$ cat config.mk
export PLATFORM = ihp-sg13g2
export DESIGN_NAME = dpsk_vco_ctrl
export DESIGN_NICKNAME = d
export VERILOG_FILES = /design/src/rtl/dpsk_vco_ctrl.sv
export SDC_FILE = /design/constraint.sdc
export NUM_CORES = 1
export LEC_CHECK = 0
export BUFFER_PORTS_ARGS = -buffer_cell sg13g2_buf_2
export CORE_ASPECT_RATIO = 1.5
export CORE_MARGIN = 24
export CORE_UTILIZATION = 56
export DETAILED_ROUTE_END_ITERATION = 10
export PLACE_DENSITY = 0.77
export SLEW_MARGIN = 20
export SYNTH_ARGS = -nofsm -noshare
export SYNTH_HDL_FRONTEND = slang
export SYNTH_SLANG_ARGS = --single-unit
export TNS_END_PERCENT = 5
$ cat constraint.sdc
create_clock -name clk -period 2.25 [get_ports clk]
set_input_delay 0.225 -clock clk [delete_from_list [all_inputs] [get_ports clk]]
set_output_delay 0.225 -clock clk [all_outputs]
set_load 0.02 [all_outputs]
$ cat src/rtl/dpsk_vco_ctrl.sv
// -----------------------------------------------------------------------------
// dpsk_vco_ctrl
//
// Carrier-loop controller for the DPSK receiver VCO. Phase-error samples are
// run through a saturating proportional-integral filter whose output drives
// the VCO frequency offset. A 4-state FSM (IDLE/ACQ/TRACK/LOCK) tracks
// acquisition and lock. A symbol strobe is derived by counting VCO advance
// cycles.
//
// Handshake: err is consumed on every clock where err_vld=1 and the loop is
// running (state != IDLE and en=1). There is no back-pressure, so a sample
// can be accepted on every cycle.
//
// Ports:
//   clk          in   system clock
//   rst          in   synchronous active-high reset
//   en           in   loop enable; low forces IDLE on the next edge
//   err_vld      in   phase-error sample valid
//   err          in   signed phase error, ERR_W bits
//   vco_rd_en    out  VCO advance enable (registered)
//   vco_dlt_step out  signed VCO frequency offset, STEP_W bits (registered)
//   sym_stb      out  one-cycle pulse per SPS advance cycles
//   locked       out  high while in LOCK (registered)
//   state        out  FSM state: IDLE=0, ACQ=1, TRACK=2, LOCK=3
// -----------------------------------------------------------------------------
module dpsk_vco_ctrl #(
    parameter int STEP_W     = 11,
    parameter int ERR_W      = 8,
    parameter int INT_W      = 16,
    parameter int KP_SHIFT   = 2,
    parameter int KI_SHIFT   = 6,
    parameter int SPS        = 8,
    parameter int ACQ_LEN    = 32,
    parameter int LOCK_THR   = 8,
    parameter int LOCK_CNT   = 16,
    parameter int UNLOCK_CNT = 4
) (
    input  logic                     clk,
    input  logic                     rst,
    input  logic                     en,
    input  logic                     err_vld,
    input  logic signed [ERR_W-1:0]  err,
    output logic                     vco_rd_en,
    output logic signed [STEP_W-1:0] vco_dlt_step,
    output logic                     sym_stb,
    output logic                     locked,
    output logic [1:0]               state
);

    // Filter arithmetic runs two bits wider than the integrator so neither
    // the integrator sum nor the proportional+integral sum can wrap before
    // clamping.
    localparam int SUM_W   = INT_W + 2;
    localparam int ABS_W   = ERR_W + 1;
    localparam int ACQ_CW  = $clog2(ACQ_LEN + 1);
    localparam int LOCK_CW = $clog2(LOCK_CNT + 1);
    localparam int UNL_CW  = $clog2(UNLOCK_CNT + 1);
    localparam int SYM_CW  = $clog2(SPS + 1);

    localparam logic signed [SUM_W-1:0] INT_MAX  =
        {{(SUM_W-INT_W+1){1'b0}}, {(INT_W-1){1'b1}}};
    localparam logic signed [SUM_W-1:0] INT_MIN  =
        {{(SUM_W-INT_W+1){1'b1}}, {(INT_W-1){1'b0}}};
    localparam logic signed [SUM_W-1:0] STEP_MAX =
        {{(SUM_W-STEP_W+1){1'b0}}, {(STEP_W-1){1'b1}}};
    localparam logic signed [SUM_W-1:0] STEP_MIN =
        {{(SUM_W-STEP_W+1){1'b1}}, {(STEP_W-1){1'b0}}};

    typedef enum logic [1:0] {
        S_IDLE  = 2'd0,
        S_ACQ   = 2'd1,
        S_TRACK = 2'd2,
        S_LOCK  = 2'd3
    } state_t;

    state_t                    cur;
    logic signed [INT_W-1:0]   integ;
    logic [ACQ_CW-1:0]         acq_cnt;
    logic [LOCK_CW-1:0]        lock_cnt;
    logic [UNL_CW-1:0]         unl_cnt;
    logic [SYM_CW-1:0]         sym_cnt;

    logic signed [SUM_W-1:0]   err_x;
    logic signed [SUM_W-1:0]   integ_sum;
    logic signed [INT_W-1:0]   integ_n;
    logic signed [SUM_W-1:0]   integ_n_x;
    logic signed [SUM_W-1:0]   prop;
    logic signed [SUM_W-1:0]   step_sum;
    logic signed [STEP_W-1:0]  step_n;
    logic signed [ABS_W-1:0]   err_e;
    logic [ABS_W-1:0]          abs_err;
    logic                      in_thr;

    function automatic logic signed [INT_W-1:0] sat_int(
        input logic signed [SUM_W-1:0] v
    );
        if (v > INT_MAX)      return INT_MAX[INT_W-1:0];
        else if (v < INT_MIN) return INT_MIN[INT_W-1:0];
        else                  return v[INT_W-1:0];
    endfunction

    function automatic logic signed [STEP_W-1:0] sat_step(
        input logic signed [SUM_W-1:0] v
    );
        if (v > STEP_MAX)      return STEP_MAX[STEP_W-1:0];
        else if (v < STEP_MIN) return STEP_MIN[STEP_W-1:0];
        else                   return v[STEP_W-1:0];
    endfunction

    // Next integrator / step values for the current sample.
    always_comb begin
        err_x     = {{(SUM_W-ERR_W){err[ERR_W-1]}}, err};
        integ_sum = {{(SUM_W-INT_W){integ[INT_W-1]}}, integ} + err_x;
        integ_n   = sat_int(integ_sum);
        integ_n_x = {{(SUM_W-INT_W){integ_n[INT_W-1]}}, integ_n};
        // Acquisition runs with twice the proportional gain.
        if (cur == S_ACQ) prop = err_x <<< (KP_SHIFT + 1);
        else              prop = err_x <<< KP_SHIFT;
        step_sum  = prop + (integ_n_x >>> KI_SHIFT);
        step_n    = sat_step(step_sum);
    end

    // |err| one bit wider than err so the most negative code does not wrap.
    always_comb begin
        err_e   = {err[ERR_W-1], err};
        abs_err = err_e[ABS_W-1] ? -err_e : err_e;
        in_thr  = (abs_err <= ABS_W'(LOCK_THR));
    end

    always_ff @(posedge clk) begin
        if (rst || !en) begin
            // Reset and a dropped enable both land in a fully cleared IDLE;
            // any err_vld in this cycle is discarded.
            cur          <= S_IDLE;
            vco_rd_en    <= 1'b0;
            vco_dlt_step <= '0;
            locked       <= 1'b0;
            integ        <= '0;
            acq_cnt      <= '0;
            lock_cnt     <= '0;
            unl_cnt      <= '0;
            sym_cnt      <= '0;
        end else begin
            if (vco_rd_en) begin
                if (sym_cnt == SYM_CW'(SPS - 1)) sym_cnt <= '0;
                else                             sym_cnt <= sym_cnt + SYM_CW'(1);
            end

            case (cur)
                S_IDLE: begin
                    // Samples arriving on the start edge are not filtered.
                    cur       <= S_ACQ;
                    vco_rd_en <= 1'b1;
                end
                default: begin
                    if (err_vld) begin
                        integ        <= integ_n;
                        vco_dlt_step <= step_n;
                        case (cur)
                            S_ACQ: begin
                                if (acq_cnt == ACQ_CW'(ACQ_LEN - 1)) begin
                                    cur     <= S_TRACK;
                                    acq_cnt <= '0;
                                end else begin
                                    acq_cnt <= acq_cnt + ACQ_CW'(1);
                                end
                            end
                            S_TRACK: begin
                                if (!in_thr) begin
                                    lock_cnt <= '0;
                                end else if (lock_cnt == LOCK_CW'(LOCK_CNT - 1)) begin
                                    cur      <= S_LOCK;
                                    locked   <= 1'b1;
                                    lock_cnt <= '0;
                                end else begin
                                    lock_cnt <= lock_cnt + LOCK_CW'(1);
                                end
                            end
                            S_LOCK: begin
                                if (in_thr) begin
                                    unl_cnt <= '0;
                                end else if (unl_cnt == UNL_CW'(UNLOCK_CNT - 1)) begin
                                    cur     <= S_TRACK;
                                    locked  <= 1'b0;
                                    unl_cnt <= '0;
                                end else begin
                                    unl_cnt <= unl_cnt + UNL_CW'(1);
                                end
                            end
                            default: ;
                        endcase
                    end
                end
            endcase
        end
    end

    assign sym_stb = vco_rd_en && (sym_cnt == SYM_CW'(SPS - 1));
    assign state   = cur;

endmodule

# After elaboration in Yosys (flattened, before gate mapping)
# Index checks and enable logic that the tools add are counted.
word_totals:
  regBits: 49
  input_bits: 12
  output_inout_bits: 16
  wordCells: 81
classes:
  addsub: 7
  n_lt_le_gt_ge: 5
  eq_ne: 17
  muxes: 25
  bitwise: 1
  reduce_logical: 16
ops:
  columns: ["operator", "count"]
  rows:
  - ["2-to-1 mux 16 bit", 2]
  - ["2-to-1 mux 11 bit", 2]
  - ["AND reduction 7 bit", 3]
  - ["> comparator 18 x 11 -> 1 bit, second input constant", 1]
  - ["< comparator 18 x 11 -> 1 bit, second input constant", 1]
  - ["adder 16 x 8 -> 17 bit", 1]
  - ["> comparator 17 x 16 -> 1 bit, second input constant", 1]
  - ["< comparator 17 x 16 -> 1 bit, second input constant", 1]
  - ["adder 11 x 10 -> 12 bit", 1]
  - ["2-to-1 mux 10 bit", 1]
  - ["2-to-1 mux 2 bit", 5]
  - ["2-to-1 mux 5 bit", 2]
  - ["less-or-equal comparator 9 x 4 -> 1 bit, second input constant", 1]
  - ["2-to-1 mux 9 bit", 1]
  - ["negator 8 -> 9 bit", 1]
  - ["AND reduction 3 bit", 3]
  - ["inequality test 2 bit, second input constant", 4]
  - ["adder 6 x 1 -> 6 bit, second input constant", 1]
  - ["== test 6 x 5 -> 1 bit, second input constant", 1]
  - ["2-to-1 mux 1 bit", 6]
  - ["2-to-1 mux 3 bit", 2]
  - ["2-to-1 mux 6 bit", 1]
  - ["inequality test 3 x 2 -> 1 bit, second input constant", 2]
  - ["inequality test 3 bit, second input constant", 2]
  - ["other kinds (23)", 25]

# Longest topological paths before layout
# Gate-level depths: netlist of run 1.
depth:
  word_depth: 8
  mapped_depth: 19
  depth_no_buf: 13

# Least setup slack after synthesis of run 1
# Ideal clock, no wire load.
synth_timing:
  path_kind: "input port to flip-flop"
  startpoint: "input port err[1]"
  endpoint: "register vco_dlt_step[9]"
  setup_ns: 0.129
  t_arrival_ns: 2.232
  required_time_ns: 2.121
  slack_ns: -0.111
  stages: 18
  path_buffers: 5
  cell_sequence: "buf_8 -> a22oi_1 -> o21ai_1 -> a21o_1 -> buf_8 -> a221oi_1 -> buf_4 -> or3_1 -> buf_4 -> a221oi_1 -> or3_1 -> a22oi_1 -> buf_8 -> nand3_1 -> a21oi_2 -> o21ai_1 -> a221oi_1 -> a21oi_1"
synth_between:
  elab_chain_cells: 8
  word_cells_on_any_way: 11
  classes_between: "2 x add/sub; 4 x order compare; 5 x mux"
synth_rtl:
  columns: ["item", "line_no", "rtl"]
  rows:
  - ["from (decl)", "42", "input logic signed [ERR_W-1:0] err,"]
  - ["adder 16 x 8 -> 17 bit", "113", "integ_sum = {{(SUM_W-INT_W){integ[INT_W-1]}}, integ} + err_x;"]
  - ["< comparator 17 x 16 -> 1 bit", "98", "else if (v < INT_MIN) return INT_MIN[INT_W-1:0];"]
  - ["2-to-1 mux 16 bit", "98", null]
  - ["2-to-1 mux 16 bit", "97", "if (v > INT_MAX) return INT_MAX[INT_W-1:0];"]
  - ["adder 11 x 10 -> 12 bit *", "119", "step_sum = prop + (integ_n_x >>> KI_SHIFT);"]
  - ["< comparator 18 x 11 -> 1 bit", "106", "else if (v < STEP_MIN) return STEP_MIN[STEP_W-1:0];"]
  - ["2-to-1 mux 11 bit", "106", null]
  - ["2-to-1 mux 11 bit *", "105", "if (v > STEP_MAX) return STEP_MAX[STEP_W-1:0];"]
  - ["to (signal assigned)", "158", "vco_dlt_step <= step_n;"]
  - ["to (decl)", "44", "output logic signed [STEP_W-1:0] vco_dlt_step,"]
# Every way passes the cells marked *; elsewhere a longest branch is shown, timed or not.
# A chain may end at the register's enable or synchronous reset.

# Final worst setup path of run 1
layout_timing:
  startpoint: "register integ[1]"
  endpoint: "register vco_dlt_step[4]"
layout_between:
  elab_chain_cells: 8
  word_cells_on_any_way: 10
  classes_between: "2 x add/sub; 4 x order compare; 4 x mux"
layout_rtl:
  columns: ["item", "line_no", "rtl"]
  rows:
  - ["from (decl)", "77", "logic signed [INT_W-1:0] integ;"]
  - ["from (signal assigned)", "157", "integ <= integ_n;"]
  - ["adder 16 x 8 -> 17 bit *", "113", null]
  - ["< comparator 17 x 16 -> 1 bit", "98", null]
  - ["2-to-1 mux 16 bit", "98", null]
  - ["2-to-1 mux 16 bit *", "97", null]
  - ["adder 11 x 10 -> 12 bit *", "119", null]
  - ["< comparator 18 x 11 -> 1 bit", "106", null]
  - ["2-to-1 mux 11 bit", "106", null]
  - ["2-to-1 mux 11 bit *", "105", null]
# Marked as above.

==> results of run 1 <==
==> power by group through the flow <==
| stage | clock network, W | logic [W] | registers (W) |
|---|---|---|---|
| final | 0.000367 | 0.000367 | 0.00119 |
| after global routing | 0.000410 | 0.000403 | 0.00119 |
| after CTS | 0.000381 | 0.000346 | 0.00119 |
| after detailed placement | 0 | 0.000334 | 0.00121 |
| after global placement | 0 | 0.000324 | 0.00121 |
| after floorplan | 0 | 0.000248 | 0.00121 |
==> layer usage <==
| metal | vias to the layer above | GRT usage |
|---|---|---|
| Metal1 | 2316 | - |
| Metal2 | 2101 | 0.241 |
| Metal3 | 260 | 0.110 |
| Metal4 | 4 | 0.00764 |
| Metal5 | - | 0 |
==> through the flow <==
step | utilization | power (W)
floorplan | - | 0.00146
global placement | 0.663 | 0.00154
detailed placement | 0.663 | 0.00155
CTS | 0.685 | 0.00192
global route | 0.700 | 0.00201
finish | 0.700 | 0.00193
==> cells by family after synthesis <==
family / synth area share
other: 0.000976
multiplexers: 0.00732
AO/OA/AOI/OAI: 0.209
XOR/XNOR: 0.0644
flip-flops: 0.323
buffers and inverters: 0.0896
AND/OR/NAND/NOR: 0.306
==> final timing paths <==
kind | start | endpoint | slack [ns]
worst min-delay path | rst | unl_cnt[2] | 0.18
worst min register to register | unl_cnt[2] | unl_cnt[2] | 0.28
worst max-delay path | integ[1] | vco_dlt_step[4] | -0.19
worst max register to register | integ[1] | vco_dlt_step[4] | -0.19
==> cell type report <==
cell class | count | area, um^2 | area share
clock inverters | 7 | 38.1 | 0.00427
multi-input cells | 433 | 4430 | 0.497
repair buffers | 183 | 1450 | 0.163
flip-flops and latches | 49 | 2400 | 0.269
inverters | 20 | 109 | 0.0122
clock buffers | 9 | 131 | 0.0146
tie cells | 49 | 356 | 0.0399
==> state kept, by name (all words and copies together) (netlist names) <==
register	cells
integ	16
vco_dlt_step	11
acq_cnt	6
lock_cnt	5
sym_cnt	4
unl_cnt	3
state	2
locked	1
vco_rd_en	1
==> layout by cell type (no fill, tap or decap), types with 4 or more instances in the layout <==
cell / Yosys / routed
buf_2: 10 / 41
buf_1: 34 / 138
a22oi_1: 18 / 18
a21oi_2: 3 / 10
nor4_1: 7 / 6
nor2b_1: 12 / 11
a21o_1: 16 / 14
nand2_1: 30 / 28
or3_1: 10 / 10
and2_1: 19 / 19
nor3_2: 3 / 4
xor2_1: 12 / 12
and4_1: 5 / 5
nand4_1: 10 / 10
a221oi_1: 16 / 16
inv_1: 20 / 27
nand2b_1: 14 / 14
dfrbpq_1: 49 / 48
nor3_1: 25 / 24
o21ai_1: 41 / 41
buf_4: 7 / 11
or2_1: 5 / 5
nand3b_1: 7 / 7
xnor2_1: 21 / 21
nor2_1: 67 / 66
and3_1: 5 / 5
a21oi_1: 56 / 49
tiehi: 1 / 49
nand3_1: 21 / 21
==> worst register-to-register path: cells and delay by family (launching register included) <==
family | cells | stage delay (ns)
buffers and inverters | 3 | 0.27
AND/OR/NAND/NOR | 2 | 0.14
flip-flops | 1 | 0.20
AO/OA/AOI/OAI | 11 | 1.71
==> timing repair <==
action | CTS | global route
pin swaps | 19 | 39
setup endpoints to repair | 11 | 11
setup buffers | 11 | 18
resized for setup | 8 | 13
==> reports/metrics.yaml, run 1 <==
htree_levels: 3
rsz0062_at_grt: "yes"
grt_pass1_wl_um: 26700
metal4_length_um: 1510
wl_um: 16600
maxSlewHeadroom: 0.883
nFillCells: 665
hpwlAfterDp_um: 13100
p_int_w: 0.00150
place_inst: 706
slowest_stage: "a221oi_1"
max_stage_delay_ns: 0.25
swShare: 0.223
worstRegToRegCells: 16
vias_per_cell: 6.24
timing_worst_setup_path_type: "reg2reg"
initial_utilization: 0.584
cts_root_buf: "buf_4"
metal2Wirelength_um: 9050
tns_ns: -1.59
syn_area_per_cell_um2: 13.3
hold_depth: 4
clock_path_buffers: 2
fmax_mhz: 410
critPathCaptureType: "register"
cellPowerDensity_mw_per_mm2: 216
grt_pass1_vias: 4348
ir_drop_mv: 4.85
final_max_slew_viol_count: 0
dp_slack_ns: -0.299
synth-seq-cells: 49
die_area_mm2: 0.0269
path_clk_slew_ns: 0.05
crit_chain: "a22oi_1 > o21ai_1 > a21o_2 > buf_2 > buf_1 > a21oi_2 > nor2_2 > a221oi_1 > nor2b_1 > a221oi_1 > a22oi_1 > a21oi_2 > o21ai_1 > buf_8 > a22oi_1 > a21oi_2"
antenna_cells: 0
synth_seq_area_share: 0.323
synth_top_area_share: 0.323
clock-sinks: 49
pwr-share-comb: 0.190
core_mm2: 0.0127
drive_gt1_frac: 0.107
status: "complete, but fails checks"
synth_warnings: 1
syn_inst: 559
pin_count: 28
yosysTopAreaCell: "dfrbpq_1"
routabilityCongestion: 0.534
ant_nets: 0
finalWorstSetupSlack_ns: -0.191
drc: 0
cp.arrival_ns: 2.55
io_buffers: 27
clock_latency_ns: 0.24
crit_family: "compound AO/OA/AOI/OAI gates"
hold_viol: 0
rows: 36
die_w_um: 142
routed.top_layer: "Metal5"
drv_cap: 0
cellLeakagePower_nw: 276
start_kind: "register"
setup_viol: 11
area_delta_synth_final_pct: 20.0
place_area_mm2: 0.00844
ctsHoldBuffers: 0
wl_per_cell_um: 22.2
synth_area_leaders: "dfrbpq_1, a21oi_1, nor2_1, o21ai_1, xnor2_1"
drt_pre_antenna_iters: 7
finalInstanceArea_mm2: 0.00892
grt_overflow: 0
fin_crit_sh: 1.08
cts_tree: "built"
grt_max_degree: 9
ys_top_cells_by_count: "nor2_1, a21oi_1, dfrbpq_1"
period_minus_slack_ns: 2.44
clkPwrFrac: 0.190
worst-path-buf-inv: 3
p_seq_frac: 0.619
clock_skew_ns: 0.00869
drt-initial-drc-count: 408
cp.required_ns: 2.36
cp.depth: 16
holdWs_ns: 0.182
synthDistinctLibCells: 35
hold_class: "in2reg"
nets: 757
numCtsBuffers: 9
yosys.cell_count.top_type: "nor2_1"
metal3_length_um: 6070
syn_area_mm2: 0.00743
final_cells: 750
die_height_um: 189
grt_use_total: 0.0860
p_sw_w: 0.000430
num_vias: 4681
synth_flop_cell: "dfrbpq_1"
grt_antenna_before_repair: 0
failed_checks: "negative setup slack"
worst_slew_pin_slew_ns: 0.292
crit_fanout: 8
nWellTaps: 0
drv_fanout: 0
No activity file was read; power rests on OpenSTA's default activity.
==> run 2: changes to the inputs <==
- RECOVER_POWER: not set -> 50
==> reports/metrics.yaml, run 2 (same netlist as run 1, synthesis figures left out) <==
drive_gt1_frac: 0.0813
hold_depth: 4
drc: 0
layout_common_cells: "buf_1, nor2_1, a21oi_1, tiehi, dfrbpq_1"
worst-path-buf-inv: 3
pin_count: 28
metal3_length_um: 6070
largest_register: "integ"
drv_cap: 0
ant_nets: 0
num_vias: 4631
nFillCells: 674
cts_root_buf: "buf_4"
failed_checks: "negative setup slack"
cp.required_ns: 2.36
largest_reg_flops: 16
critPathCaptureType: "register"
grt_use_total: 0.0860
drt-initial-drc-count: 419
hpwlAfterDp_um: 13100
crit_chain: "a22oi_1 > o21ai_1 > a21o_2 > buf_2 > buf_1 > a21oi_2 > nor2_2 > a221oi_1 > nor2b_1 > a221oi_1 > a22oi_1 > a21oi_2 > o21ai_1 > buf_8 > a22oi_1 > a21oi_2"
finalWorstSetupSlack_ns: -0.194
rows: 36
fin_crit_sh: 1.09
numCtsBuffers: 9
cellLeakagePower_nw: 276
timing_worst_setup_path_type: "reg2reg"
worstRegToRegCells: 16
clock_latency_ns: 0.24
routabilityCongestion: 0.534
place_area_mm2: 0.00844
setup_viol: 11
cts_tree: "built"
hold_class: "in2reg"
path_clk_slew_ns: 0.05
rsz0062_at_grt: "yes"
die_height_um: 189
io_buffers: 27
grt_pass1_wl_um: 26700
hold_viol: 0
wl_per_cell_um: 22.3
finalInstanceArea_mm2: 0.00889
slowest_stage: "a221oi_1"
die_area_mm2: 0.0269
core_mm2: 0.0127
metal2Wirelength_um: 9160
maxSlewHeadroom: 0.881
clock_skew_ns: 0.00880
crit_fanout: 8
die_w_um: 142
grt_max_degree: 9
cp.depth: 16
ir_drop_mv: 4.71
status: "complete, but fails checks"
grt_pass1_vias: 4348
worst_slew_pin_slew_ns: 0.298
clock_path_buffers: 2
p_total_w: 0.00193
htree_levels: 3
clock-sinks: 49
grt_overflow: 0
nets: 757
drv_fanout: 0
max_stage_delay_ns: 0.25
metal4_length_um: 1440
area_delta_synth_final_pct: 19.5
final_max_slew_viol_count: 0
fmax_mhz: 409
cellPowerDensity_mw_per_mm2: 217
antenna_cells: 0
nWellTaps: 0
start_kind: "register"
vias_per_cell: 6.17
drt_pre_antenna_iters: 5
cp.arrival_ns: 2.56
crit_family: "compound AO/OA/AOI/OAI gates"
initial_utilization: 0.584
period_minus_slack_ns: 2.44
reg.largest.list: "integ: 16 flops, vco_dlt_step: 11 flops, acq_cnt: 6 flops"
layout_commonest_cell: "buf_1"
wl_um: 16700
grt_antenna_before_repair: 0
[run 2: metal layers]
metal | up-vias | share of wire | GRT usage
Metal1 | 2319 | - | -
Metal2 | 2063 | 0.55 | 0.241
Metal3 | 245 | 0.36 | 0.110
Metal4 | 4 | 0.086 | 0.00764
Metal5 | - | 0.0016 | 0
[run 2: path summary, 6_finish.rpt]
kind	startpoint	endpoint	slack [ns]
max	integ[1]	vco_dlt_step[4]	-0.19
min	rst	unl_cnt[2]	0.19
max reg2reg	integ[1]	vco_dlt_step[4]	-0.19
min reg2reg	unl_cnt[2]	unl_cnt[2]	0.28
[run 2: worst reg2reg max path: stages (launching register included)]
cell	delay, ns
dfrbpq_2	0.20
a22oi_1	0.12
o21ai_1	0.15
a21o_2	0.19
buf_2	0.09
buf_1	0.07
a21oi_2	0.12
nor2_2	0.06
a221oi_1	0.25
nor2b_1	0.08
a221oi_1	0.25
a22oi_1	0.19
a21oi_2	0.12
o21ai_1	0.11
buf_8	0.11
a22oi_1	0.13
a21oi_2	0.09
[run 2: timing repair]
action / in CTS / in global routing
pin swaps: 19 / 39
setup endpoints to repair: 11 / 11
setup buffers: 11 / 18
hold buffers: 0 / 0
resized for setup: 8 / 13
endpoints found under the hold margin: 0 / 0
[run 2: layout make-up]
cell class              count  area, um^2  share of cell area
repair buffers            183        1420               0.159
clock buffers               9         131              0.0147
clock inverters             7        38.1             0.00429
flip-flops and latches     49        2400               0.270
multi-input cells         433        4430               0.499
tie cells                  49         356              0.0400
inverters                  20         109              0.0123
[run 2: report_power, final]
| part | switching (W) | total (W) | internal [W] |
|---|---|---|---|
| clock network | 0.000212 | 0.000369 | 0.000157 |
| logic | 0.000213 | 0.000366 | 0.000152 |
| registers | 0.00000699 | 0.00119 | 0.00119 |
[run 2: through the flow]
stage                     setup TNS [ns]  hold slack [ns]   util  instances  setup WS, ns
after floorplan                   -0.545            0.249      -        607        -0.101
after global placement             -1.51            0.260  0.663        706        -0.155
after detailed placement           -2.83            0.264  0.663        706        -0.299
after CTS                         -0.617            0.164  0.685        733       -0.0744
after global routing               -3.21            0.172  0.698        750        -0.321
final                              -1.58            0.186  0.698        750        -0.194
